==> config.mk <==
export PLATFORM = ihp-sg13g2
export DESIGN_NAME = mem_port_arbiter
export DESIGN_NICKNAME = d
export VERILOG_FILES = /design/src/rtl/mem_arb_pkg.sv /design/src/rtl/mem_arb_timer.sv /design/src/rtl/mem_port_arbiter.sv
export SDC_FILE = /design/constraint.sdc
export NUM_CORES = 1
export LEC_CHECK = 0
export ABC_AREA = 1
export BUFFER_PORTS_ARGS = -buffer_cell sg13g2_buf_2
export CORE_MARGIN = 20
export CORE_UTILIZATION = 40
export DETAILED_ROUTE_END_ITERATION = 10
export PLACE_DENSITY_LB_ADDON = 0.3
export SLEW_MARGIN = 40
export SYNTH_ARGS = -nofsm -noshare
export SYNTH_HDL_FRONTEND = slang
export SYNTH_SLANG_ARGS = --single-unit
==> constraint.sdc <==
create_clock -name clk -period 1 [get_ports clk]
set_input_delay 0.05 -clock clk [delete_from_list [all_inputs] [get_ports clk]]
set_output_delay 0.05 -clock clk [all_outputs]
set_load 0.05 [all_outputs]
==> src/rtl/mem_arb_pkg.sv <==
// Shared types for the stallmem port arbiter: FSM states, owner encoding and timer width.
package mem_arb_pkg;

    localparam int unsigned CNT_W = 16;

    typedef enum logic [1:0] {
        IDLE  = 2'd0,
        ISSUE = 2'd1,
        WAIT  = 2'd2,
        RESP  = 2'd3
    } state_e;

    typedef enum logic {
        OWN_I = 1'b0,
        OWN_D = 1'b1
    } owner_e;

    function automatic owner_e other_owner(input owner_e o);
        return (o == OWN_D) ? OWN_I : OWN_D;
    endfunction

endpackage

==> src/rtl/mem_arb_timer.sv <==
// Wait-cycle counter for the arbiter: cleared on issue, counts while waiting,
// flags the cycle in which the MAX_WAIT-th wait cycle is reached.
module mem_arb_timer
    import mem_arb_pkg::*;
#(
    parameter int unsigned MAX_WAIT = 255
) (
    input  logic clk,
    input  logic rst,
    input  logic clear,
    input  logic en,
    output logic expired
);

    logic [CNT_W-1:0] count_q;
    logic [CNT_W-1:0] count_d;

    always_comb begin
        count_d = count_q;
        if (clear) begin
            count_d = '0;
        end else if (en && !expired) begin
            count_d = count_q + CNT_W'(1);
        end
    end

    always_ff @(posedge clk or negedge rst) begin
        if (!rst) begin
            count_q <= '0;
        end else begin
            count_q <= count_d;
        end
    end

    // count_q holds the number of wait cycles already completed
    assign expired = en && (count_q == CNT_W'(MAX_WAIT - 1));

endmodule

==> src/rtl/mem_port_arbiter.sv <==
// Shares the single stallmem port between instruction fetch and data access.
// Define MEM_ARB_RR_EN for round-robin on contested grants; default is data-first priority.
module mem_port_arbiter
    import mem_arb_pkg::*;
#(
    parameter int unsigned ADDR_W   = 32,
    parameter int unsigned DATA_W   = 32,
    parameter int unsigned MAX_WAIT = 255
) (
    input  logic              clk,
    input  logic              rst,
    input  logic              i_req,
    input  logic [ADDR_W-1:0] i_addr,
    output logic              i_ack,
    output logic [DATA_W-1:0] i_rdata,
    output logic              i_err,
    input  logic              d_req,
    input  logic              d_wr,
    input  logic [ADDR_W-1:0] d_addr,
    input  logic [DATA_W-1:0] d_wdata,
    output logic              d_ack,
    output logic [DATA_W-1:0] d_rdata,
    output logic              d_err,
    output logic              mem_en,
    output logic              mem_wr,
    output logic [ADDR_W-1:0] mem_addr,
    output logic [DATA_W-1:0] mem_data_in,
    input  logic [DATA_W-1:0] mem_data_out,
    input  logic              mem_ready,
    input  logic              mem_err,
    output logic              busy
);

    state_e            state_q, state_d;
    owner_e            owner_q, owner_d;
    logic [ADDR_W-1:0] addr_q, addr_d;
    logic [DATA_W-1:0] wdata_q, wdata_d;
    logic              wr_q, wr_d;
`ifdef MEM_ARB_RR_EN
    owner_e            rr_q, rr_d;
`endif

    logic              i_ack_q, i_ack_d;
    logic [DATA_W-1:0] i_rdata_q, i_rdata_d;
    logic              i_err_q, i_err_d;
    logic              d_ack_q, d_ack_d;
    logic [DATA_W-1:0] d_rdata_q, d_rdata_d;
    logic              d_err_q, d_err_d;
    logic              mem_en_q, mem_en_d;
    logic              busy_q, busy_d;

    owner_e            win_c;
    logic              tmr_clear_c;
    logic              tmr_en_c;
    logic              tmr_expired_c;
    logic              done_c;
    logic              timeout_c;
    logic [DATA_W-1:0] rdata_c;
    logic              err_c;

    mem_arb_timer #(
        .MAX_WAIT (MAX_WAIT)
    ) u_timer (
        .clk     (clk),
        .rst     (rst),
        .clear   (tmr_clear_c),
        .en      (tmr_en_c),
        .expired (tmr_expired_c)
    );

    // Next-state, request latch and grant selection
    always_comb begin
        state_d     = state_q;
        owner_d     = owner_q;
        addr_d      = addr_q;
        wdata_d     = wdata_q;
        wr_d        = wr_q;
`ifdef MEM_ARB_RR_EN
        rr_d        = rr_q;
`endif
        win_c       = OWN_D;
        tmr_clear_c = 1'b0;
        tmr_en_c    = 1'b0;
        done_c      = 1'b0;
        timeout_c   = 1'b0;

        case (state_q)
            IDLE: begin
                if (i_req || d_req) begin
`ifdef MEM_ARB_RR_EN
                    if (i_req && d_req) begin
                        win_c = rr_q;
                        rr_d  = other_owner(rr_q);
                    end else begin
                        win_c = d_req ? OWN_D : OWN_I;
                    end
`else
                    win_c = d_req ? OWN_D : OWN_I;
`endif
                    owner_d = win_c;
                    addr_d  = (win_c == OWN_D) ? d_addr : i_addr;
                    wdata_d = (win_c == OWN_D) ? d_wdata : '0;
                    wr_d    = (win_c == OWN_D) && d_wr;
                    state_d = ISSUE;
                end
            end
            ISSUE: begin
                tmr_clear_c = 1'b1;
                if (mem_ready) begin
                    done_c  = 1'b1;
                    state_d = RESP;
                end else begin
                    state_d = WAIT;
                end
            end
            WAIT: begin
                tmr_en_c = 1'b1;
                // ready on the limit cycle is a normal completion
                if (mem_ready) begin
                    done_c  = 1'b1;
                    state_d = RESP;
                end else if (tmr_expired_c) begin
                    timeout_c = 1'b1;
                    state_d   = RESP;
                end
            end
            RESP: begin
                state_d = IDLE;
            end
            default: begin
                state_d = IDLE;
            end
        endcase
    end

    // Registered responses: data and error only accompany the owner's ack
    always_comb begin
        rdata_c   = done_c ? mem_data_out : '0;
        err_c     = timeout_c || (done_c && mem_err);

        i_ack_d   = (done_c || timeout_c) && (owner_q == OWN_I);
        i_rdata_d = i_ack_d ? rdata_c : '0;
        i_err_d   = i_ack_d && err_c;

        d_ack_d   = (done_c || timeout_c) && (owner_q == OWN_D);
        d_rdata_d = (d_ack_d && !wr_q) ? rdata_c : '0;
        d_err_d   = d_ack_d && err_c;

        mem_en_d  = (state_d == ISSUE);
        busy_d    = (state_d != IDLE);
    end

    always_ff @(posedge clk or negedge rst) begin
        if (!rst) begin
            state_q   <= IDLE;
            owner_q   <= OWN_I;
            addr_q    <= '0;
            wdata_q   <= '0;
            wr_q      <= 1'b0;
`ifdef MEM_ARB_RR_EN
            rr_q      <= OWN_D;
`endif
            i_ack_q   <= 1'b0;
            i_rdata_q <= '0;
            i_err_q   <= 1'b0;
            d_ack_q   <= 1'b0;
            d_rdata_q <= '0;
            d_err_q   <= 1'b0;
            mem_en_q  <= 1'b0;
            busy_q    <= 1'b0;
        end else begin
            state_q   <= state_d;
            owner_q   <= owner_d;
            addr_q    <= addr_d;
            wdata_q   <= wdata_d;
            wr_q      <= wr_d;
`ifdef MEM_ARB_RR_EN
            rr_q      <= rr_d;
`endif
            i_ack_q   <= i_ack_d;
            i_rdata_q <= i_rdata_d;
            i_err_q   <= i_err_d;
            d_ack_q   <= d_ack_d;
            d_rdata_q <= d_rdata_d;
            d_err_q   <= d_err_d;
            mem_en_q  <= mem_en_d;
            busy_q    <= busy_d;
        end
    end

    assign i_ack       = i_ack_q;
    assign i_rdata     = i_rdata_q;
    assign i_err       = i_err_q;
    assign d_ack       = d_ack_q;
    assign d_rdata     = d_rdata_q;
    assign d_err       = d_err_q;
    assign mem_en      = mem_en_q;
    assign mem_wr      = wr_q;
    assign mem_addr    = addr_q;
    assign mem_data_in = wdata_q;
    assign busy        = busy_q;

endmodule

==> metrics.yaml, run 1 <==
num_antenna_cells: 0
io_pins: 270
place_area_um2: 14700
core_area_um2: 28100
synth_cells: 633
vias_per_cell: 5.50
setup_viol: 45
instances_no_fill: 1203
max_stage_delay_ps: 200
ys_types: 22
num_rows: 44
grt-ovfl-total: 0
cts_sinks: 154
power.density_nw_per_um2: 1410
antenna_found_initial: 0
path_cells: "nand2_2, nor2_2, nand3_1, buf_2, inv_2, nand3_1, nor2b_2, nand2_2, a21oi_2"
clockRootBuffer: "buf_8"
port_buffers: 269
max_freq_mhz: 900
synth.most_common_cell: "dfrbpq_1"
rsz0062_at_grt: "true"
irDropWorstVdd_mv: 16.5
period_share: 1.11
drv_fanout: 1
ctsHtreeMaxLevel: 5
place.gp.congestion: 0.632
p_leak_nw: 719
finalInstanceArea_um2: 20400
finalMaxSlewViolations: 0
tap_cells: 0
syn-num-nets: 768
netlist.area_leader.share: 0.659
critPathArrivalTime_ps: 1350
hold_viol: 0
ys_warn_count: 1
wl_per_cell_um: 29.2
grt_pass1_vias: 6665
ys_seq_area_frac: 0.659
cp_max_fo: 3
period_needed_ps: 1110
grt_pass1_wl_um: 50000
violations: "fanout limit, setup timing"
setup_ws_ps: -111
yosys-top-cells-count: "dfrbpq_1, inv_1, o21ai_1"
syn2layout_area_growth_pct: 78.2
route.vias.total: 6615
layout.nets: 1334
syn_area_per_cell_um2: 18.1
drv_cap: 0
start_util: 0.407
status: "finished with violations"
synth-main-ff-cell: "dfrbpq_1"
dp_hpwl_um: 22600
cp_data_required_time_ps: 1240
drive_above_1_share: 0.439
drt-total-wl_um: 35200
ys_ff_latch: 154
dp.cells: 992
tritoncts.num_buffers: 49
cp-end-kind: "register"
syn_area_um2: 11400
maxSlewHeadroom: 0.891
die_x_um: 209
clk-insertion-delay-late_ps: 370
cts_tree: "built"
dieArea_um2: 43800
yosys-top-cells-area: "dfrbpq_1, o21ai_1, inv_1"
start_kind: "register"
synth_largest_area_cell: "dfrbpq_1"
grt_use_total: 0.101
crit_slowest_cell: "dfrbpq_2"
drt_iter0_drc: 421
die_y_um: 209
worstHoldPathType: "in2reg"
fin_worst_skew_ps: 6.18
tightest_slew_ps: 274
crit_type: "reg2reg"
first_pass_iters: 5
drc_errors: 0
clk_pin_slew_ps: 30
grt_start_max_net_pins: 17
ant_nets: 0
cts_buffer_depth: 3
==> timing repair <==
item,CTS,global route
gates resized for setup,63,165
setup buffers,10,15
pin swaps,13,17
hold endpoints to repair,132,0
endpoints found under the setup margin,109,139
hold buffers,132,0
==> power breakdown <==
part	internal (W)	switching [W]	total, W
sequential	0.0109	0.000647	0.0115
combinational	0.00415	0.00625	0.0104
clock	0.00476	0.00208	0.00684
total	0.0198	0.00898	0.0287
==> critical path, delay by kind of cell (launching register included) <==
family / cells / cell delay (ps)
flip-flops: 1 / 200
AO/OA/AOI/OAI: 1 / 80
buffers and inverters: 2 / 150
AND/OR/NAND/NOR: 6 / 550
==> layout by cell type (no fill, tap or decap), types with 30 or more instances in the layout <==
cell / instances
inv_1: 86
dlygate4sd3_1: 132
nor4_2: 30
dfrbpq_1: 146
nand2_1: 46
buf_2: 290
nand2b_1: 33
nor3_2: 39
o21ai_1: 69
buf_1: 89
buf_8: 53
buf_16: 37
==> logic make-up (layout without fill, tap and decap cells) <==
logic type	Yosys count	count (layout)	synth area share
and+or+nand+nor	239	239	0.181
DFF	154	154	0.659
buffers and inverters	128	698	0.0710
AOI/OAI and AO/OA	112	112	0.0891
==> state kept, by name (all words and copies together), names as in the netlist <==
signal and flops:
mem_wr 1, owner_q 1, state_q 2, mem_data_in 32, d_err 1, i_ack 1
i_err 1, busy 1, d_rdata 32, u_timer.count_q 16, i_rdata 32, mem_en 1
d_ack 1, mem_addr 32
==> through the flow <==
stage          setup slack [ps]  power, W   util  TNS [ps]  hold slack, ps
6_report                   -111    0.0287  0.726     -1520            43.1
5_1_grt                    -198    0.0298  0.726     -9180            67.5
4_1_cts                   -54.1    0.0268  0.675      -473            70.0
3_5_place_dp               -115    0.0190  0.524     -2970             222
3_3_place_gp              -40.6    0.0189  0.524      -677             218
2_1_floorplan              4.31    0.0160      -         0             147
==> layer usage <==
metal   wire [um]  GRT usage  vias up  share of wire
Metal4       1710    0.00413        0          0.048
Metal2      18500      0.259     3062           0.53
Metal3      15000      0.155      231           0.43
Metal5          0          0        -              0
Metal1          -          -     3322              -
==> worst paths after layout <==
path | slack [ps] | cells after the start | start | end
max | -110 | 9 | u_timer.count_q[1]$_DFFE_PN0P_ | u_timer.count_q[12]$_DFFE_PN0P_
min | 40 | 4 | d_req | mem_data_in[15]$_DFFE_PN0P_
max reg2reg | -110 | 9 | u_timer.count_q[1]$_DFFE_PN0P_ | u_timer.count_q[12]$_DFFE_PN0P_
min reg2reg | 280 | 2 | mem_data_in[5]$_DFFE_PN0P_ | mem_data_in[5]$_DFFE_PN0P_
max in group asynchronous | 250 | 4 | rst | i_rdata[20]$_DFF_PN0_
min in group asynchronous | 340 | 2 | rst | i_rdata[7]$_DFF_PN0_
==> area by class of cell <==
type / instances / area, um^2
Clock buffer: 49 / 1500
Clock inverter: 6 / 32.7
Fill cell: 1082 / 7690
Inverter: 86 / 486
Multi-Input combinational cell: 351 / 3900
Sequential cell: 154 / 7560
Timing Repair Buffer: 557 / 6930
(Power assumes the default switching activity.)
==> inputs of run 2 (changes only) <==
--- a/config.mk
+++ b/config.mk
@@ -8,7 +8,7 @@
 export ABC_AREA = 1
 export BUFFER_PORTS_ARGS = -buffer_cell sg13g2_buf_2
 export CORE_MARGIN = 20
-export CORE_UTILIZATION = 40
+export CORE_UTILIZATION = 45
 export DETAILED_ROUTE_END_ITERATION = 10
 export PLACE_DENSITY_LB_ADDON = 0.3
 export SLEW_MARGIN = 40
==> metrics.yaml, run 2 (synthesized netlist as in run 1, its figures left out) <==
path_cells: "inv_4, nand2_2, inv_2, buf_2, nand3_1, nor3_2, nand3_1, nand2_1, nor2b_2"
final.setup.tns_ps: -306  # +1220 ps
core_area_um2: 24600  # -12%
setup_viol: 15  # -67%
grt_pass1_vias: 6709  # +0.66%
reg2reg_from: "state_q[0]$_DFF_PN0_"
clockRootBuffer: "buf_8"
finalMaxSlewViolations: 0  # unchanged
die_y_um: 200  # -4.6%
dpl_worst_slack_ps: -88.5  # +26.7 ps
io_pins: 270  # unchanged
start_util: 0.465  # +0.0575
clk-insertion-delay-late_ps: 360  # about the same
drv_cap: 0  # unchanged
period_share: 1.05  # -0.0643
drc_errors: 0  # unchanged
tightest_slew_ps: 240  # -34.2 ps
worstHoldPathType: "in2async"
final_util: 0.794  # +0.0682
irDropWorstVdd_mv: 18.4  # +11%
rrSetupSlack_ps: -50  # +60 ps
cp_max_fo: 4  # +1
cp-startpoint: "state_q[0]$_DFF_PN0_"
status: "finished with violations"
first_pass_iters: 5  # unchanged
syn2layout_area_growth_pct: 70.8
layout.nets: 1329  # -0.37%
p_leak_nw: 545  # -24%
setup_ws_ps: -46.6  # +64.3 ps
r2r_end: "u_timer.count_q[15]$_DFFE_PN0P_"
die_x_um: 200  # -4.6%
tritoncts.num_buffers: 49  # unchanged
place_area_um2: 14700  # -0.18%
num_antenna_cells: 0  # unchanged
port_buffers: 269  # unchanged
grt_use_total: 0.113  # +0.0111
grt_start_max_net_pins: 17  # unchanged
drt_iter0_drc: 401  # -4.8%
fin_worst_skew_ps: 4.92  # -1.26 ps
dieArea_um2: 39800  # -9.0%
instances_no_fill: 1198  # -0.42%
crit_type: "reg2reg"
start_kind: "register"
power.density_nw_per_um2: 1420  # +0.77%
cts_buffer_depth: 3  # unchanged
tap_cells: 0  # unchanged
ctsHtreeMaxLevel: 5  # unchanged
route.vias.total: 6789  # +2.6%
violations: "fanout limit, setup timing"
place.gp.congestion: 0.631  # -0.27%
antenna_found_initial: 0  # unchanged
cp_data_required_time_ps: 1240  # about the same
drt-total-wl_um: 36900  # +5.0%
dp_hpwl_um: 22600  # about the same
layout_commonest_cell: "buf_2"
period_needed_ps: 1050  # -64.3 ps
max_stage_delay_ps: 190  # about the same
dp.cells: 994  # +0.20%
num_rows: 41  # -6.8%
maxSlewHeadroom: 0.904  # +0.0136
ant_nets: 0  # unchanged
reg2reg_depth: 9  # unchanged
vias_per_cell: 5.67  # +3.1%
finalInstanceArea_um2: 19600  # -4.2%
cts_tree: "built"
path_common_cell: "nand3_1"
hold_viol: 0  # unchanged
critPathArrivalTime_ps: 1290  # -60 ps
cp-end-kind: "register"
final_cell_mix: "buf_2, dfrbpq_1, dlygate4sd3_1"
grt-ovfl-total: 0  # unchanged
grt_pass1_wl_um: 50300  # +0.56%
crit_slowest_cell: "dfrbpq_2"
drv_fanout: 1  # unchanged
clk_pin_slew_ps: 20  # about the same
cts_sinks: 154  # unchanged
max_freq_mhz: 955  # +6.1%
rsz0062_at_grt: "true"
drive_above_1_share: 0.402  # -0.0374
wl_per_cell_um: 30.8  # +5.4%
-- run 2: cell types whose count changed in the layout (fill, tap and decap cells not counted), sizes merged --
cell | previous run | this run
dlygate4sd3 | 132 | 131
buf | 474 | 470
-- run 2: layout make-up --
class / count / area (um^2)
Clock buffer: 49 / 1500
Clock inverter: 6 / 32.7
Sequential cell: 154 / 7560
Fill cell: 825 / 5060
Timing Repair Buffer: 552 / 6370
Inverter: 86 / 486
Multi-Input combinational cell: 351 / 3610
-- run 2: worst max path at each step --
stage | to | slack (ps) | cells after the start
6_report | u_timer.count_q[15]$_DFFE_PN0P_ | -50 | 9
2_1_floorplan | u_timer.count_q[15]$_DFFE_PN0P_ | 4 | 7
3_3_place_gp | d_rdata[23]$_DFF_PN0_ | -20 | 7
5_1_grt | u_timer.count_q[11]$_DFFE_PN0P_ | -110 | 11
3_5_place_dp | mem_addr[3]$_DFFE_PN0P_ | -90 | 8
4_1_cts | u_timer.count_q[15]$_DFFE_PN0P_ | -5 | 9
-- run 2: routing by layer --
| metal | GRT usage | wire [um] | vias to the layer above |
|---|---|---|---|
| Metal1 | - | - | 3313 |
| Metal5 | 0 | 0 | - |
| Metal4 | 0.0108 | 1980 | 0 |
| Metal3 | 0.167 | 15200 | 243 |
| Metal2 | 0.287 | 19800 | 3233 |
-- run 2: power breakdown --
| part | switching (W) | total, W | internal (W) |
|---|---|---|---|
| registers | 0.000638 | 0.0115 | 0.0109 |
| logic | 0.00603 | 0.00939 | 0.00336 |
| clock network | 0.00211 | 0.00687 | 0.00475 |
-- run 2: repair_timing --
item | in CTS | in global routing
gates cloned | 0 | 0
pin swaps | 3 | 21
gates resized for setup | 24 | 134
endpoints found under the hold margin | 132 | 0
setup buffers | 2 | 16
hold buffers | 131 | 0
endpoints found under the setup margin | 61 | 125
-- run 2: metrics by stage --
stage,power (W),hold slack (ps)
after floorplan,0.0160,147
after global placement,0.0188,220
after detailed placement,0.0189,221
after CTS,0.0263,49.7
after global routing,0.0287,52.7
final,0.0278,56.1
-- run 2: worst max-delay path, delay by kind of cell (launching register included) --
kind	cells	cell delay, ps
AND/OR/NAND/NOR	6	590
buffers and inverters	3	150
flip-flops	1	190
==> inputs of run 3 (changes only) <==
--- a/config.mk
+++ b/config.mk
@@ -11,6 +11,7 @@
 export CORE_UTILIZATION = 45
 export DETAILED_ROUTE_END_ITERATION = 10
 export PLACE_DENSITY_LB_ADDON = 0.3
+export SKIP_LAST_GASP = 1
 export SLEW_MARGIN = 40
 export SYNTH_ARGS = -nofsm -noshare
 export SYNTH_HDL_FRONTEND = slang
==> constraint.sdc (replaced) <==
create_clock -name clk -period 1.15 [get_ports clk]
set_input_delay 0.0575 -clock clk [delete_from_list [all_inputs] [get_ports clk]]
set_output_delay 0.0575 -clock clk [all_outputs]
set_load 0.05 [all_outputs]
==> metrics.yaml, run 3 (synthesized netlist as in run 1, its figures left out) <==
status: "finished with violations"
violations: "fanout limit"
reg2reg_from: "state_q[1]$_DFF_PN0_"
num_antenna_cells: 0  # unchanged
n_fill_cell: 949  # +15%
route.vias.total: 6618  # -2.5%
setup_ws_ps: 76.6  # +123 ps
grt_start_max_net_pins: 17  # unchanged
finalMaxSlewViolations: 0  # unchanged
drv_fanout: 1  # unchanged
cts_buffer_depth: 3  # unchanged
period_share: 0.933  # -0.113
vias_per_cell: 5.69  # +0.41%
max_freq_mhz: 932  # -2.5%
die_y_um: 200  # unchanged
finalHoldWorstSlack_ps: 49.3  # -6.77 ps
grt_pass1_wl_um: 49700  # -1.2%
ant_nets: 0  # unchanged
hold_viol: 0  # unchanged
clockRootBuffer: "buf_8"
drive_above_1_share: 0.328  # -0.0739
start_util: 0.465  # unchanged
die_x_um: 200  # unchanged
power.density_nw_per_um2: 1250  # -12%
cts_tree: "built"
place.gp.congestion: 0.631  # +0.13%
num_rows: 41  # unchanged
grt_pass1_vias: 6497  # -3.2%
fin_worst_skew_ps: 8.54  # +3.61 ps
dpl_worst_slack_ps: 10.7  # +99.2 ps
ctsHtreeMaxLevel: 5  # unchanged
antenna_found_initial: 0  # unchanged
metal4_wirelength_um: 2270  # +14%
cts_sinks: 154  # unchanged
grt_use_total: 0.114  # +0.00126
tap_cells: 0  # unchanged
cp_data_required_time_ps: 1400  # +160 ps
core_area_um2: 24600  # unchanged
tightest_slew_ps: 235  # -5.30 ps
setup_viol: 0  # -15
first_pass_iters: 5  # unchanged
start_kind: "register"
dp_hpwl_um: 22400  # -0.95%
final_cell_mix: "buf_2, dfrbpq_1, dlygate4sd3_1"
cp_max_fo: 6  # +2
syn2layout_area_growth_pct: 60.1
period_needed_ps: 1070  # +26.8 ps
route.metal3.wl_um: 14600  # -3.6%
drc_errors: 0  # unchanged
layout_commonest_cell: "buf_2"
io_pins: 270  # unchanged
clk_pin_slew_ps: 30  # about the same
worstHoldPathType: "in2async"
crit_type: "reg2reg"
irDropWorstVdd_mv: 29.8  # +62%
grt-ovfl-total: 0  # unchanged
drv_cap: 0  # unchanged
port_buffers: 269  # unchanged
wl_metal2_um: 17600  # -11%
cp-end-kind: "register"
maxSlewHeadroom: 0.906  # +0.00211
p_leak_nw: 587  # +7.8%
rsz0062_at_grt: "true"
tritoncts.num_buffers: 49  # unchanged
layout.nets: 1294  # -2.6%
wl_per_cell_um: 29.6  # -3.8%
critPathArrivalTime_ps: 1330  # +40 ps
drt_iter0_drc: 508  # +27%
cp-startpoint: "state_q[1]$_DFF_PN0_"
drt-total-wl_um: 34500  # -6.6%
clk-insertion-delay-late_ps: 370  # about the same
dieArea_um2: 39800  # unchanged
[run 3: changes by cell type in the layout (fill, tap and decap cells not counted), sizes merged]
cell  change
buf      -35
[run 3: critical path, stage by stage, from the launching register on]
cell      delay [ps]
dfrbpq_1         210
nand2_2           80
inv_1             50
nand3_1           70
nor2b_1           90
nand2_2           80
nand2_2           60
buf_2            110
nor2_1            60
nor2_1            90
nor3_1            50
[run 3: path summary, 6_finish.rpt]
path,endpoint,slack [ps],cells past startpoint
max in group asynchronous,mem_addr[24]$_DFFE_PN0P_,740,3
worst min register to register,mem_data_in[2]$_DFFE_PN0P_,290,2
worst max register to register,u_timer.count_q[1]$_DFFE_PN0P_,80,10
worst max-delay path,u_timer.count_q[1]$_DFFE_PN0P_,80,10
min in group clk,mem_data_in[29]$_DFFE_PN0P_,80,4
worst min-delay path,d_rdata[9]$_DFF_PN0_,50,2
[run 3: routing by layer]
metal / track usage / share of wire
Metal5: 0 / 0.00084
Metal4: 0.00844 / 0.066
Metal3: 0.168 / 0.42
Metal2: 0.294 / 0.51
[run 3: area by class of cell]
class                           instances  area (um^2)  share of cell area
Clock inverter                          6         32.7             0.00178
Timing Repair Buffer                  517         5630               0.307
Sequential cell                       154         7550               0.412
Multi-Input combinational cell        351         3150               0.172
Clock buffer                           49         1500              0.0820
Inverter                               86          472              0.0257
[run 3: timing repair]
action | CTS | global route
endpoints found under the setup margin | 2 | 91
pin swaps | 0 | 7
hold buffers | 131 | 0
setup buffers | 1 | 5
hold endpoints to repair | 131 | 0
resized for setup | 1 | 20
[run 3: stage by stage]
step	area (um^2)	setup TNS (ps)	total power [W]	std cells	utilization
2_1_floorplan	11400	0	0.0139	633	-
3_3_place_gp	14500	0	0.0164	971	0.590
3_5_place_dp	14500	0	0.0165	971	0.590
4_1_cts	18200	0	0.0227	1158	0.740
5_1_grt	18300	-24.5	0.0237	1163	0.745
6_report	18300	0	0.0229	1163	0.745
[run 3: report_power, final]
| part | internal [W] | switching (W) | total (W) |
|---|---|---|---|
| sequential | 0.00944 | 0.000558 | 0.00999 |
| combinational | 0.00224 | 0.00475 | 0.00699 |
| clock | 0.00414 | 0.00179 | 0.00593 |
